===== config.mk =====
export PLATFORM = ihp-sg13g2
export DESIGN_NAME = req_pending_latch
export DESIGN_NICKNAME = d
export VERILOG_FILES = /design/src/rtl/priority_pkg.sv /design/src/rtl/sync_chain.sv /design/src/rtl/req_pending_latch.sv
export SDC_FILE = /design/constraint.sdc
export NUM_CORES = 1
export LEC_CHECK = 0
export BUFFER_PORTS_ARGS = -buffer_cell sg13g2_buf_1
export CAP_MARGIN = 25
export CORE_MARGIN = 30
export CORE_UTILIZATION = 40
export CTS_CLUSTER_DIAMETER = 150
export DETAILED_ROUTE_END_ITERATION = 16
export GPL_TIMING_DRIVEN = 0
export PLACE_DENSITY_LB_ADDON = 0.2
export SLEW_MARGIN = 20
export SYNTH_ARGS = -nofsm -noshare
export SYNTH_HDL_FRONTEND = slang
export SYNTH_SLANG_ARGS = --single-unit
export TNS_END_PERCENT = 20

===== constraint.sdc =====
create_clock -name clk -period 1.75 [get_ports clk]
set_input_delay 0.35 -clock clk [delete_from_list [all_inputs] [get_ports clk]]
set_output_delay 0.35 -clock clk [all_outputs]
set_load 0.05 [all_outputs]

===== src/rtl/priority_pkg.sv =====
// rtl/priority_pkg.sv - shared constants and helpers for the 16-input priority encoder path
package priority_pkg;

    localparam int PE_WIDTH = 16;
    localparam int PE_CODE_W = 8;
    localparam logic [PE_CODE_W-1:0] PE_CODE_NONE = 8'hF0;

    // A code selects a line only when it addresses one of the encoder inputs.
    function automatic logic code_valid(input logic [PE_CODE_W-1:0] code);
        return (code < PE_CODE_W'(PE_WIDTH));
    endfunction

endpackage


===== src/rtl/sync_chain.sv =====
// rtl/sync_chain.sv - multi-flop synchroniser for a bus of independent async lines
module sync_chain #(
    parameter int STAGES = 2,
    parameter int WIDTH  = 16
) (
    input  logic             clk,
    input  logic             rst_n,
    input  logic [WIDTH-1:0] d,
    output logic [WIDTH-1:0] q
);

    logic [STAGES-1:0][WIDTH-1:0] chain;

    // Shift every line one stage deeper each cycle; the last stage is the usable copy.
    always_ff @(posedge clk or negedge rst_n) begin
        if (!rst_n) begin
            chain <= '0;
        end else begin
            chain <= {chain[STAGES-2:0], d};
        end
    end

    assign q = chain[STAGES-1];

endmodule


===== src/rtl/req_pending_latch.sv =====
// rtl/req_pending_latch.sv - sticky pending/overrun capture in front of the priority encoder
module req_pending_latch
    import priority_pkg::*;
#(
    parameter int WIDTH       = PE_WIDTH,
    parameter int SYNC_STAGES = 2,
    parameter int EDGE_MODE   = 1
) (
    input  logic                 clk,
    input  logic                 rst_n,
    input  logic [WIDTH-1:0]     req_in,
    input  logic [WIDTH-1:0]     mask_in,
    input  logic                 clr_valid,
    input  logic [PE_CODE_W-1:0] clr_code,
    input  logic                 ovr_clr,
    output logic [WIDTH-1:0]     pend_out,
    output logic                 pend_any,
    output logic [WIDTH-1:0]     overrun,
    output logic                 armed
);

    // Warm-up lasts until the synchroniser and history register hold real samples.
    localparam int CNT_W = $clog2(SYNC_STAGES + 2);
    localparam logic [CNT_W-1:0] WARM_MAX = CNT_W'(SYNC_STAGES + 1);

    logic [WIDTH-1:0] s;
    logic [WIDTH-1:0] h;
    logic [WIDTH-1:0] ev;
    logic [WIDTH-1:0] clr_hit;
    logic [WIDTH-1:0] ovr_set;
    logic [WIDTH-1:0] pend;
    logic [WIDTH-1:0] ovr;
    logic [CNT_W-1:0] warm_cnt;

    sync_chain #(
        .STAGES (SYNC_STAGES),
        .WIDTH  (WIDTH)
    ) u_sync (
        .clk   (clk),
        .rst_n (rst_n),
        .d     (req_in),
        .q     (s)
    );

    // Previous-cycle copy of the synchronised lines for edge detection.
    always_ff @(posedge clk or negedge rst_n) begin
        if (!rst_n) begin
            h <= '0;
        end else begin
            h <= s;
        end
    end

    // Count up after reset release and park at the top value.
    always_ff @(posedge clk or negedge rst_n) begin
        if (!rst_n) begin
            warm_cnt <= '0;
        end else if (warm_cnt != WARM_MAX) begin
            warm_cnt <= warm_cnt + CNT_W'(1);
        end
    end

    assign armed = (warm_cnt == WARM_MAX);

    // Events are suppressed during warm-up so lines held through reset never fire.
    always_comb begin
        ev = '0;
        if (armed) begin
            if (EDGE_MODE != 0) begin
                ev = s & ~h;
            end else begin
                ev = s;
            end
        end
    end

    // One-hot clear from the served code; out-of-range codes (including "none") select nothing.
    always_comb begin
        clr_hit = '0;
        if (clr_valid && code_valid(clr_code)) begin
            for (int i = 0; i < WIDTH; i++) begin
                if (clr_code == PE_CODE_W'(i)) begin
                    clr_hit[i] = 1'b1;
                end
            end
        end
    end

    // An edge on an already pending line that is not being served is an overrun; level mode never overruns.
    always_comb begin
        ovr_set = '0;
        if (EDGE_MODE != 0) begin
            ovr_set = ev & pend & ~clr_hit;
        end
    end

    // Set beats clear so a coincident new request is never lost.
    always_ff @(posedge clk or negedge rst_n) begin
        if (!rst_n) begin
            pend <= '0;
        end else begin
            pend <= ev | (pend & ~clr_hit);
        end
    end

    // Sticky overrun flags; a fresh overrun survives a simultaneous bulk clear.
    always_ff @(posedge clk or negedge rst_n) begin
        if (!rst_n) begin
            ovr <= '0;
        end else begin
            ovr <= ovr_set | (ovr & ~{WIDTH{ovr_clr}});
        end
    end

    assign pend_out = pend & mask_in;
    assign pend_any = |pend_out;
    assign overrun  = ovr;

endmodule

# Yosys cells after proc, flatten, opt, wreduce, memory -nomap -nowiden
# Index checks and enable logic that the tools add are counted.
# op_classes
n_addsub	1
magnitude_cmp	1
n_eq_ne	17
muxes	18
n_bitwise	11
n_reduce_logical	3
# ops
operator	n
$and A16 B16 Y16	6
$eq A8 B4 Y1 const B	8
$not A16 Y16	3
$eq A8 B3 Y1 const B	4
$mux W16	2
$or A16 B16 Y16	2
$eq A8 B2 Y1 const B	2
$mux W1	16
$reduce_or A16 Y1	1
$eq A8 B1 Y1 const B	1
$logic_not A8 Y1	1
$lt A8 B5 Y1 const B	1
$add A2 B1 Y2 const B	1
$eq A2 B2 Y1 const B	1
$ne A2 B2 Y1 const B	1
$logic_and A1 B1 Y1	1
# totals
regBits	82
out_inout_bits	34

# Logic depth before layout (Yosys ltp)
# Gate-level depths: netlist of the first run.
# depth
word_depth	6
mapped_depth	5

# By module
# A second synthesis of the first run with hierarchy kept.
# unflattened
cells_unflattened	274
hier_area_um2	5849.3
# by_module_without_submodules
mod	instances	cells_per_inst	area_per_inst_um2	seq_area_each_um2
req_pending_latch	1	226	4165.6	2449.4
sync_chain	1	48	1683.8	1567.6

# Worst setup path after synthesis of the first run
# OpenSTA, ideal clock, no wires.
# synth_timing
kind	input to output
start	input port mask_in[3]
end	output port pend_any
t_arrival_ns	0.765
required_ns	1.400
path_slack_ns	0.635
cell_stages	3
n_path_buf	0
path_cell_list	a22oi_1 -> nand4_1 -> or2_1
# synth_via
elab_chain_len	2
# synth_rtl
item	line_no	text
start, declared	req_pending_latch.sv:12	input logic [WIDTH-1:0] mask_in,
$and A16 B16 Y16	req_pending_latch.sv:115	assign pend_out = pend & mask_in;
$reduce_or A16 Y1	req_pending_latch.sv:116	assign pend_any = |pend_out;
end, declared	req_pending_latch.sv:17	output logic pend_any,
# Every way passes these cells.

# Worst setup path after layout of the first run
# layout_timing
start	register pend[5]
end	output port pend_any
# layout_via
elab_chain_len	2
# layout_rtl
item	line_no	text
start, declared	req_pending_latch.sv:31	logic [WIDTH-1:0] pend;
start signal, assigned	req_pending_latch.sv:102	pend <= ev | (pend & ~clr_hit);
$and A16 B16 Y16	req_pending_latch.sv:115	
$reduce_or A16 Y1	req_pending_latch.sv:116	
# Every way passes these cells.

==> impl_metrics.py, run 1 <==
metrics = {
    "clock_tree": {
        "root_buffer": "buf_4",
        "cts_hold_buf": 0,
        "clockBufferDepth": 2,
        "cts_buffers": 17,
        "cts_tree": "built",
        "cts-htree-levels": 4,
        "cts-resized-gates": 0,
        "clk_latency_ps": 330,
        "cts_setup_buffers": 0,
        "clock_sink_count": 82,
        "clkTransAtPathRegs_ps": 30,
    },
    "sta": {
        "finalSetupViolCount": 0,
        "fmax_ghz": 0.643,
        "finalHoldViolations": 0,
        "tightest_slew_ps": 331,
        "report.final.slew_viol_count": 0,
        "setup_ws_ps": 194,
        "post-route-min-period_ps": 1560,
        "fin_hold_ws_ps": 91.9,
        "period_share_pct": 88.9,
        "setup_tns_ps": 0,
        "skew_ps": 4.15,
        "fanout_violations": 1,
        "relSlewSlack_pct": 86.8,
        "rsz0062_at_grt": "false",
    },
    "global_routing": {
        "grt_pass1_vias": 2329,
        "gr-max-usage-layer": "Metal2",
        "use_metal4_pct": 0,
        "grtUsagemetal2_pct": 13.8,
        "gr-total-overflow": 0,
        "grt_first_pass_wirelength_um": 17400,
        "gr-usage-metal3_pct": 7.61,
        "grt_antenna_before_repair": 0,
        "grt.total_usage_pct": 5.18,
        "grt_max_degree": 17,
    },
    "yosys": {
        "syn_area_mm2": 0.00574,
        "synth.distinct_cells": 18,
        "yosysWarnings": 1,
        "synth_top_area_cell": "dfrbpq_1",
        "synth.area.top_cells": "dfrbpq_1, o21ai_1, nor4_2",
        "synth_cells": 258,
        "ys_seq_area_share_pct": 69.9,
        "synth_nets": 302,
        "ys_ff_latch": 82,
        "synth_top_cell_area_share_pct": 69.9,
        "avgSynthCellArea_um2": 22.3,
    },
    "pwr": {
        "power_density_mw_per_mm2": 580,
        "finalPower_w": 0.00402,
        "power_switching_w": 0.000703,
        "p_clk_share_pct": 30.1,
        "power_frac_seq_pct": 63.4,
        "intPower_w": 0.00331,
        "ir_worst_vdd_mv": 8.84,
        "cellLeakagePower_nw": 483,
        "sw_frac_of_total_pct": 17.5,
        "power_frac_comb_pct": 6.5,
    },
    "critical_path": {
        "cp-endpoint": "pend_any",
        "worstPathArrival_ps": 1210,
        "crit_path_end_kind": "primary output",
        "critPathRequiredTime_ps": 1400,
        "critPathSlowestCell": "nand4_1",
        "timing.rr.start": "warm_cnt[1]",
        "rr_endpoint": "overrun[9]",
        "critPathLaunchType": "flip-flop",
        "path_class": "reg2out",
        "r2r_setup_slack_ps": 610,
        "path_cells": "a22oi_1 > nand4_1 > or2_1 > buf_2",
        "crit_path_max_fanout": 4,
        "critPathLaunch": "pend[5]",
        "r2r_cells": 6,
        "slowest_delay_ps": 240,
    },
    "drt": {
        "drcViolationCount": 0,
        "drt_iter0_drc": 120,
        "ant_nets": 0,
        "wl_um": 12000,
        "via_count": 2201,
        "first_pass_iters": 4,
        "viasPerCell": 5.70,
        "wire_per_inst_um": 31.1,
    },
    "run_status": {
        "violations": "max-fanout violations",
        "status": "finished with violations",
    },
    "floorplan": {
        "io_pins": 78,
        "die_x_um": 180,
        "dieHeight_um": 180,
        "n_tap_cell": 0,
        "die_area_mm2": 0.0323,
        "start_util_pct": 41.0,
        "core_mm2": 0.0140,
        "rows": 31,
    },
    "cells_and_area": {
        "drive_above_1_share_pct": 9.33,
        "diodes": 0,
        "finalNonFillerCells": 386,
        "layout.nets": 418,
        "areaGrowthSynthToFinish_pct": 20.4,
        "fillCellCount": 793,
    },
    "run": {
        "drv_cap": 0,
    },
    "placed_design": {
        "port-buffer-count": 77,
        "gp_routability_congestion": 0.512,
        "dp_hpwl_um": 9300,
        "dp_cells": 355,
        "post-place-ws_ps": 211,
    },
    "worst_hold_path": {
        "hp-class": "in2reg",
    },
}
worst min-delay path by stage:
stage / cells after the start / slack (ps) / end / startpoint
floorplan: 0 / 180 / u_sync.q[0] / u_sync.chain[0]
global placement: 0 / 180 / u_sync.q[0] / u_sync.chain[0]
detailed placement: 0 / 180 / u_sync.q[0] / u_sync.chain[0]
CTS: 1 / 80 / u_sync.chain[4] / req_in[4]
global route: 1 / 60 / u_sync.chain[14] / req_in[14]
finish: 1 / 90 / u_sync.chain[4] / req_in[4]
logic make-up after synthesis:
kind of cell | count (synthesis) | synth area share, %
AOI/OAI and AO/OA | 40 | 6.56
buffers and inverters | 40 | 5.28
DFF | 82 | 69.9
and+or+nand+nor | 96 | 18.2
worst max-delay path, delay by kind of cell (launching register included):
family / cells / cell delay, ps
buf+inv: 1 / 140
flops: 1 / 190
simple gates: 2 / 400
compound gates: 1 / 130
routing by layer:
metal | routed length, um | part of all wire [%] | vias to the layer above
Metal1 | - | - | 1202
Metal2 | 6970 | 58 | 989
Metal3 | 5000 | 42 | 10
Metal4 | 29 | 0.24 | 0
Metal5 | 0 | 0 | -
stage by stage:
| stage | util, % | area (um2) |
|---|---|---|
| floorplan | - | 5740 |
| global placement | 45.0 | 6300 |
| detailed placement | 46.0 | 6450 |
| CTS | 49.4 | 6920 |
| global route | 49.4 | 6920 |
| finish | 49.4 | 6920 |
sequential cells by signal (all words and copies together), names as in the netlist:
name          count
h                16
overrun          16
pend             16
u_sync.chain     16
u_sync.q         16
warm_cnt          2
cell usage in the layout, fill, tap and decap left out, types with 2 or more instances in the layout:
master	n
nor4_1	6
buf_8	16
o21ai_1	32
buf_4	5
dfrbpq_1	82
buf_1	97
and2_1	17
nand2_1	2
or2_1	4
buf_2	3
nand3_1	16
inv_1	46
nor4_2	10
nand2b_1	21
nand4_1	18
a22oi_1	8
power groups by stage:
stage	registers, W	logic (W)	clock network, W
floorplan	0.00262	0.000103	0
global placement	0.00258	0.000251	0
detailed placement	0.00257	0.000264	0
CTS	0.00255	0.000266	0.00123
global route	0.00255	0.000285	0.00129
finish	0.00255	0.000261	0.00121
cell type report:
class	count	area [um2]	area share [%]
buffer	8	129	1.86
clock buffer	17	392	5.66
clock inverter	14	76.2	1.10
inverter	32	174	2.52
multi-input combinational	136	1420	20.6
sequential	82	4020	58.1
timing repair buffer	97	706	10.2
synthesized netlist by cell type:
library cell / instances
nor4_1: 6
o21ai_1: 32
inv_1: 32
dfrbpq_1: 82
nor4_2: 10
nand2b_1: 21
nand2_1: 2
or2_1: 4
or3_1: 1
and2_1: 17
buf_16: 1
buf_4: 4
nand2b_2: 1
nand4_1: 18
nand3_1: 16
buf_1: 1
a22oi_1: 8
buf_2: 2
(Power assumes the default switching activity.)
==> run 2, diff against run 1 <==
--- a/config.mk
+++ b/config.mk
@@ -13,7 +13,8 @@
 export DETAILED_ROUTE_END_ITERATION = 16
 export GPL_TIMING_DRIVEN = 0
 export PLACE_DENSITY_LB_ADDON = 0.2
-export SLEW_MARGIN = 20
+export RECOVER_POWER = 50
+export SLEW_MARGIN = 40
 export SYNTH_ARGS = -nofsm -noshare
 export SYNTH_HDL_FRONTEND = slang
 export SYNTH_SLANG_ARGS = --single-unit
==> constraint.sdc (replaced) <==
create_clock -name clk -period 1.4 [get_ports clk]
set_input_delay 0.28 -clock clk [delete_from_list [all_inputs] [get_ports clk]]
set_output_delay 0.28 -clock clk [all_outputs]
set_load 0.05 [all_outputs]
==> impl_metrics.py, run 2 (synthesized netlist as in run 1, its figures left out) <==
metrics = {
    "pwr": {
        "power_density_mw_per_mm2": 703,
        "ir_worst_vdd_mv": 11.0,
        "cellLeakagePower_nw": 473,
    },
    "clock_tree": {
        "cts-htree-levels": 4,
        "root_buffer": "buf_4",
        "clkTransAtPathRegs_ps": 30,
        "clockBufferDepth": 2,
        "clock_sink_count": 82,
        "cts_buffers": 17,
        "cts_tree": "built",
        "clk_latency_ps": 330,
    },
    "cells_and_area": {
        "layout.cells.most_common": "buf_1",
        "layout_common_cells": "buf_1, dfrbpq_1, inv_1",
        "layout.nets": 433,
        "fin_area_mm2": 0.00717,
        "drive_above_1_share_pct": 9.48,
        "diodes": 0,
        "fin_util_pct": 51.2,
        "areaGrowthSynthToFinish_pct": 24.8,
    },
    "run_status": {
        "violations": "max-fanout violations, negative setup slack",
        "status": "finished with violations",
    },
    "drt": {
        "drt_iter0_drc": 127,
        "route.metal4.wl_um": 161,
        "drcViolationCount": 0,
        "ant_nets": 0,
        "wl_metal2_um": 6850,
        "viasPerCell": 5.59,
        "wire_per_inst_um": 30.0,
        "via_count": 2242,
        "wl_um": 12000,
        "route.metal3.wl_um": 5030,
        "first_pass_iters": 4,
    },
    "floorplan": {
        "rows": 31,
        "core_mm2": 0.0140,
        "dieHeight_um": 180,
        "die_area_mm2": 0.0323,
        "die_x_um": 180,
        "start_util_pct": 41.0,
        "io_pins": 78,
        "n_tap_cell": 0,
    },
    "sta": {
        "fanout_violations": 1,
        "period_share_pct": 104,
        "finalHoldViolations": 0,
        "skew_ps": 3.63,
        "tightest_slew_ps": 327,
        "setup_tns_ps": -53.8,
        "report.final.slew_viol_count": 0,
        "fin_hold_ws_ps": 22.5,
        "setup_ws_ps": -53.8,
        "relSlewSlack_pct": 86.9,
        "finalSetupViolCount": 1,
        "fmax_ghz": 0.688,
        "post-route-min-period_ps": 1450,
        "rsz0062_at_grt": "true",
    },
    "critical_path": {
        "crit_path_end_kind": "primary output",
        "critPathRequiredTime_ps": 1120,
        "worstPathArrival_ps": 1170,
        "path_class": "reg2out",
        "crit_path_max_fanout": 4,
        "critPathLaunchType": "flip-flop",
    },
    "global_routing": {
        "grt_first_pass_wirelength_um": 17500,
        "grt.total_usage_pct": 5.19,
        "grt_antenna_before_repair": 0,
        "gr-total-overflow": 0,
        "grt_max_degree": 17,
        "grt_pass1_vias": 2335,
    },
    "placed_design": {
        "port-buffer-count": 77,
        "post-place-ws_ps": 1.12,
        "dp_hpwl_um": 9300,
        "place_area_mm2": 0.00645,
        "gp_routability_congestion": 0.512,
    },
    "worst_hold_path": {
        "hp-class": "in2reg",
    },
    "run": {
        "drv_cap": 0,
    },
}
## run 2: cell count changes in the layout (fill, tap and decap cells not counted)
cell,change
dlygate4sd3_1,+13
buf_1,+2
buf_2,-2
dfrbpq_1,-2
dfrbpq_2,+2
buf_4,+1
buf_8,+1
## run 2: path summary, 6_finish.rpt
check                                 from         endpoint  slack, ps  cells after the start
setup / recovery                   pend[0]         pend_any        -50                      4
hold reg to reg            u_sync.chain[1]      u_sync.q[1]        190                      0
setup reg to reg               warm_cnt[1]       overrun[9]        190                      6
hold / removal                   req_in[1]  u_sync.chain[1]         20                      1
max in group asynchronous            rst_n            h[11]        460                      5
min in group asynchronous            rst_n          pend[9]        450                      3
## run 2: area by class of cell
type	instances	area (um2)
Buffer	8	127
Clock buffer	17	392
Clock inverter	14	76.2
Fill cell	779	6840
Inverter	32	174
Multi-Input combinational cell	136	1420
Sequential cell	82	4020
Timing Repair Buffer	112	954
## run 2: routing by layer
| layer | GRT usage (%) | share of wire [%] | vias up |
|---|---|---|---|
| Metal4 | 0 | 1.3 | 2 |
| Metal1 | - | - | 1230 |
| Metal3 | 7.61 | 42 | 22 |
| Metal5 | 0 | 0.033 | - |
| Metal2 | 13.8 | 57 | 988 |
## run 2: power by group
group	switching (W)	internal, W
logic	0.000233	0.000114
clock network	0.000615	0.000891
registers	0.0000284	0.00316
## run 2: worst max-delay path, stage by stage, from the launching register on
cell and delay (ps):
dfrbpq_1 200, a22oi_1 110, nand4_1 240, or2_1 180
buf_8 100
## run 2: what timing repair did
item	CTS	global route
setup buffers	2	0
hold endpoints to repair	0	13
hold buffers	0	13
endpoints found under the setup margin	2	2
pin swaps	3	0
gates resized for setup	6	1
gates cloned	0	0
## run 2: through the flow
| step | power, W | instances |
|---|---|---|
| final | 0.00504 | 401 |
| after global routing | 0.00519 | 401 |
| after CTS | 0.00505 | 388 |
| after detailed placement | 0.00354 | 355 |
| after global placement | 0.00354 | 335 |
| after floorplan | 0.00340 | 258 |
